--- config.mk ---
export PLATFORM = asap7
export DESIGN_NAME = div_seq_ctrl
export DESIGN_NICKNAME = d
export VERILOG_FILES = /design/src/rtl/div_seq_ctrl.sv
export SDC_FILE = /design/constraint.sdc
export NUM_CORES = 1
export LEC_CHECK = 0
export BUFFER_PORTS_ARGS = -buffer_cell BUFx4_ASAP7_75t_R
export CAP_MARGIN = 15
export CORE_ASPECT_RATIO = 1.4
export CORE_UTILIZATION = 30
export CORNER = WC
export CTS_BUF_LIST = BUFx8_ASAP7_75t_R
export DETAILED_ROUTE_END_ITERATION = 16
export GPL_TIMING_DRIVEN = 0
export SLEW_MARGIN = 20
export SYNTH_ARGS = -nofsm -noshare
export SYNTH_HDL_FRONTEND = slang
export SYNTH_SLANG_ARGS = --single-unit
export TNS_END_PERCENT = 1
--- constraint.sdc ---
# times in ps, capacitances in fF
create_clock -name clk -period 390 [get_ports clk]
set_input_delay 97.5 -clock clk [delete_from_list [all_inputs] [get_ports clk]]
set_output_delay 97.5 -clock clk [all_outputs]
set_load 5 [all_outputs]
--- src/rtl/div_seq_ctrl.sv ---
// Command sequencer that loads operands into the restoring divider and returns quotient/remainder.
// Optional define DIV_SEQ_OVF_CHECK_EN answers A >= M requests locally with an overflow error.
module div_seq_ctrl #(
  parameter int unsigned WIDTH   = 8,
  parameter int unsigned TIMEOUT = 64
) (
  input  logic               clk,
  input  logic               rst,
  input  logic               req_valid,
  output logic               req_ready,
  input  logic [2*WIDTH-1:0] req_dividend,
  input  logic [WIDTH-1:0]   req_divisor,
  output logic               rsp_valid,
  input  logic               rsp_ready,
  output logic [WIDTH-1:0]   rsp_quotient,
  output logic [WIDTH-1:0]   rsp_remainder,
  output logic               rsp_err,
  output logic               div_enable,
  output logic [WIDTH-1:0]   div_inbus,
  input  logic               div_done,
  input  logic [WIDTH-1:0]   div_outbus
);

  localparam int unsigned WdW = $clog2(TIMEOUT + 1);

  typedef enum logic [2:0] {
    StIdle, StLoadA0, StLoadA1, StLoadQ, StLoadM, StWait, StCapQ, StResp
  } state_e;

  state_e           state_q, state_d;
  logic [WIDTH-1:0] a_q, a_d, q_q, q_d, m_q, m_d;
  logic [WdW-1:0]   wd_q, wd_d;
  logic             valid_q, valid_d, err_q, err_d;
  logic [WIDTH-1:0] quot_q, quot_d, rem_q, rem_d;

  always_ff @(posedge clk or posedge rst) begin
    if (rst) begin
      state_q <= StIdle;
      a_q     <= '0;
      q_q     <= '0;
      m_q     <= '0;
      wd_q    <= '0;
      valid_q <= 1'b0;
      err_q   <= 1'b0;
      quot_q  <= '0;
      rem_q   <= '0;
    end else begin
      state_q <= state_d;
      a_q     <= a_d;
      q_q     <= q_d;
      m_q     <= m_d;
      wd_q    <= wd_d;
      valid_q <= valid_d;
      err_q   <= err_d;
      quot_q  <= quot_d;
      rem_q   <= rem_d;
    end
  end

  always_comb begin
    state_d = state_q;
    a_d     = a_q;
    q_d     = q_q;
    m_d     = m_q;
    wd_d    = wd_q;
    valid_d = valid_q;
    err_d   = err_q;
    quot_d  = quot_q;
    rem_d   = rem_q;
    unique case (state_q)
      StIdle: begin
        if (req_valid) begin
          a_d     = req_dividend[2*WIDTH-1:WIDTH];
          q_d     = req_dividend[WIDTH-1:0];
          m_d     = req_divisor;
          state_d = StLoadA0;
`ifdef DIV_SEQ_OVF_CHECK_EN
          // Quotient cannot fit in WIDTH bits (or M is zero): never start the divider.
          if (req_dividend[2*WIDTH-1:WIDTH] >= req_divisor) begin
            state_d = StResp;
            valid_d = 1'b1;
            err_d   = 1'b1;
            quot_d  = '1;
            rem_d   = req_dividend[2*WIDTH-1:WIDTH];
          end
`endif
        end
      end
      StLoadA0: state_d = StLoadA1;
      StLoadA1: state_d = StLoadQ;
      StLoadQ:  state_d = StLoadM;
      StLoadM: begin
        state_d = StWait;
        wd_d    = '0;
      end
      StWait: begin
        // Done has priority over a watchdog expiry in the same cycle.
        if (div_done) begin
          rem_d   = div_outbus;
          state_d = StCapQ;
        end else if (wd_q == WdW'(TIMEOUT - 1)) begin
          state_d = StResp;
          valid_d = 1'b1;
          err_d   = 1'b1;
          quot_d  = '0;
          rem_d   = '0;
        end else begin
          wd_d = wd_q + 1'b1;
        end
      end
      StCapQ: begin
        quot_d  = div_outbus;
        valid_d = 1'b1;
        err_d   = 1'b0;
        state_d = StResp;
      end
      StResp: begin
        if (rsp_ready) begin
          valid_d = 1'b0;
          err_d   = 1'b0;
          state_d = StIdle;
        end
      end
      default: state_d = StIdle;
    endcase
  end

  always_comb begin
    div_inbus = '0;
    unique case (state_q)
      StLoadA0, StLoadA1: div_inbus = a_q;
      StLoadQ:            div_inbus = q_q;
      StLoadM, StWait:    div_inbus = m_q;
      default:            div_inbus = '0;
    endcase
  end

  assign div_enable    = (state_q == StLoadA0);
  assign req_ready     = (state_q == StIdle);
  assign rsp_valid     = valid_q;
  assign rsp_err       = err_q;
  assign rsp_quotient  = quot_q;
  assign rsp_remainder = rem_q;

endmodule

==> results by group <==
Outcome
  – Status: finished with violations
  – Failing checks: negative setup slack

Logic synthesis
  – Seq cells post-synth: 52
  – Mapped Area: approximately 40 um2
  – FFs w/ async S/R, synth: 1.00
  – Sequential fraction of the synthesis area: 0.493
  – Synth top area cells: DFFASRHQNx1, OA21x2, INVx1
  – Simple-gate share of the synthesized area: 0.111
  – Top cell type by total area after synthesis: DFFASRHQNx1
  – Xor/xnor share of the synthesized area: 0.00802
  – Largest family of logic cells by synthesized area: compound AO/OA/AOI/OAI gates
  – Area share of fa/ha/maj cells after synthesis: 0
  – Synth top area share: 0.493
  – Ys Warns: 1
  – Synth unique cells: 35
  – Ys flop type: DFFASRHQNx1
  – Synthesized area per cell: between 0.1 and 0.15 um2
  – Gate Count Post-Synth: around 270
  – Compound-Gate Fraction of Synth Area: 0.288

Worst setup path
  – Max stage delay on crit path: about 100 ps
  – Buf+Inv Stages, Crit Path: 2
  – Required time of the critical path: between 200 and 300 ps
  – CP top delay family: flip-flops
  – WS Path Type: reg -> out
  – Cell mode on critical path: BUFx6f
  – Critical path arrival: a little under 400 ps
  – Crit path cell chain: BUFx6f > XNOR2x2 > OAI22x1 > AO22x2 > BUFx6f
  – Crit end category: output pin
  – Startpoint Class: flip-flop
  – Slowest cell on crit path: DFFASRHQNx1
  – Worst Path Max Fanout: 8

Power and ir drop
  – Switching Fraction: 0.390
  – Clock share of power: 0.097
  – Pint: around 480 uW
  – Sequential group share of total power: 0.307
  – Leak Pwr: around 0.56 uW
  – Logic pwr share: 0.596
  – PD cells: 14,300 nW/um2
  – P_sw: roughly 300 uW
  – Max IR drop VDD: approximately 4200 uV

Layout
  – Layout area overhead: 37.2%
  – Net count, final: 433
  – Antenna fix cells: 0
  – Fill cell count: between 600 and 700
  – Layout cell share with drive strength beyond 1: 0.432
  – Leading cell type in the layout, fill and taps excluded: BUFx4
  – Commonest non-fill, non-tap cells in the layout: BUFx4, DFFASRHQNx1, TIEHIx1
  – Final Cell Area: between 50 and 60 um2

Timing
  – Min Hold Slack: ~52 ps
  – Least-Margin Pin Slew: a little under 100 ps
  – Setup Viol. Count Final: 22
  – Tmin final: just under 500 ps
  – Max_slew headroom: 0.698
  – Fin crit share: 1.27
  – Worst Slack Setup Final: -104 ps
  – Max Fclk: 2020 MHz
  – Clock Skew: ~3.5 ps
  – Slew Limit Fails: 0
  – RSZ-0062 raised after global routing: yes
  – Final Hold Fails: 0

Routing
  – Drt total wl: slightly below 900 um
  – Avg WL per Cell: 1.79 um
  – Remaining DRCs: 0
  – DR vias/cell: between 5 and 6
  – Drt first-iter violations: 83
  – Vias after detailed routing: 2,955
  – Routed Antenna Nets: 0
  – Router iterations before antenna repair: 4

Die
  – Die Area: ~180 um2
  – Row count: 50
  – Io pins: 65
  – Starting Density: 0.305
  – Core Box Area: roughly 130 um2
  – Chip width: 11.8 um
  – Die Y: between 15 and 20 um

Global routing
  – First-pass GRT wire length: 1.40 mm
  – Total GRT Usage: 0.0593
  – Pin count of the biggest net entering global routing: 22
  – Overflow after GRT: 0
  – Number of global-route vias before repair: about 2,900

Clock tree
  – Clock transition at the registers of the reported paths: about 29 ps
  – CTS tree: built
  – H-tree depth: 2
  – CTS buffer count: 5
  – CTS max path bufs: 2
  – Clk sinks: 52
  – Clock latency on the worst-skew pair: around 69 ps
  – Post-CTS Hold Fix Bufs: 0
  – CTS Root Cell: BUFx8

Hold path
  – Worst min-delay path class: in -> async

Place
  – Area after DPL: 52.4 um2
  – Placer congestion estimate: ~0.54
  – HPWL after detailed placement: roughly 680 um
  – PortBufs: 63

Flow run
  – Max_cap viols: 0
flip-flops by register name (all words and copies together), names as in the netlist:
| name | cells |
|---|---|
| a_q | 8 |
| rsp_valid | 1 |
| q_q | 8 |
| state_q | 3 |
| rsp_quotient | 8 |
| rsp_remainder | 8 |
| m_q | 8 |
| rsp_err | 1 |
| wd_q | 7 |
synthesized netlist by cell type (all sizes together) (2+ instances only):
cell	n
OR4	4
DFFASRHQN	52
AND3	3
AO221	2
OR3	4
NAND2	19
XNOR2	2
OR2	2
OA211	2
AOI211	2
BUF	24
AOI21	4
NOR2	3
AO32	8
OR5	5
AND4	2
OAI21	11
OA21	31
AO21	10
OAI22	8
OA22	9
AO22	9
INV	46
path summary, 6_finish.rpt:
kind | endpoint | slack [ps] | depth (start not counted) | start
max | div_inbus[1] | -104 | 5 | state_q[1]
min | q_q[5] | 52 | 2 | rst
max reg2reg | rsp_remainder[1] | -38 | 5 | wd_q[0]
min reg2reg | rsp_err | 86 | 1 | rsp_err
max in group asynchronous | wd_q[5] | 245 | 3 | rst
min in group clk | q_q[6] | 69 | 2 | req_dividend[6]
cell type report:
class | count | area, um2 | area share
clock buffer | 5 | 0.875 | 0.0160
inverter | 46 | 2.07 | 0.0378
multi-input combinational | 144 | 16.5 | 0.302
tap | 100 | 2.92 | 0.0532
sequential | 52 | 19.7 | 0.359
timing repair buffer | 71 | 7.90 | 0.144
buffer | 24 | 2.41 | 0.0439
tie | 52 | 2.27 | 0.0415
clock inverter | 2 | 0.146 | 0.00266
routing by layer:
metal  wire [um]  up-vias  part of all wire  GRT usage
M7             0        -                 0          0
M6             0        0                 0          0
M5            28        0             0.032     0.0177
M4            72       32             0.081     0.0236
M3           462      147              0.52      0.125
M2           322     1657              0.36      0.122
M1             -     1119                 -          -
what timing repair did:
item                       in CTS  in global routing
resized for setup              38                  2
gates cloned                    0                  0
pin swaps                      19                  9
setup buffers                   5                  1
setup endpoints to repair      24                 23
worst reg2reg max path, stage by stage, from the launching register on:
cell         delay (ps)
DFFASRHQNx1         128
OR5x2               112
OA31x2               58
OR2x6                50
AO32x1               49
BUFx3                27
stage by stage:
| step | total power (uW) | std cells | setup TNS, ps | setup slack (ps) | utilization |
|---|---|---|---|---|---|
| final | 785 | 496 | -1194 | -104 | 0.418 |
| after global routing | 813 | 496 | -1360 | -113 | 0.418 |
| after CTS | 786 | 495 | -1173 | -105 | 0.417 |
| after detailed placement | 676 | 483 | -986 | -74.3 | 0.399 |
| after global placement | 673 | 481 | -3772 | -76.5 | 0.395 |
| after floorplan | 566 | 318 | -305 | -19.7 | - |
power by group through the flow:
stage                     clock, uW  combinational (uW)  sequential, uW
after floorplan                   0                 326             240
after global placement            0                 428             245
after detailed placement          0                 430             246
after CTS                      77.3                 467             241
after global routing           80.9                 487             245
final                          76.0                 468             241
logic make-up after synthesis:
kind of cell              count (synthesis)
AOI/OAI and AO/OA                        97
xor gates and xnor gates                  2
buffers and inverters                    70
DFF                                      52
other                                     1
and+or+nand+nor                          45
Power figures use the tool's default switching activity.
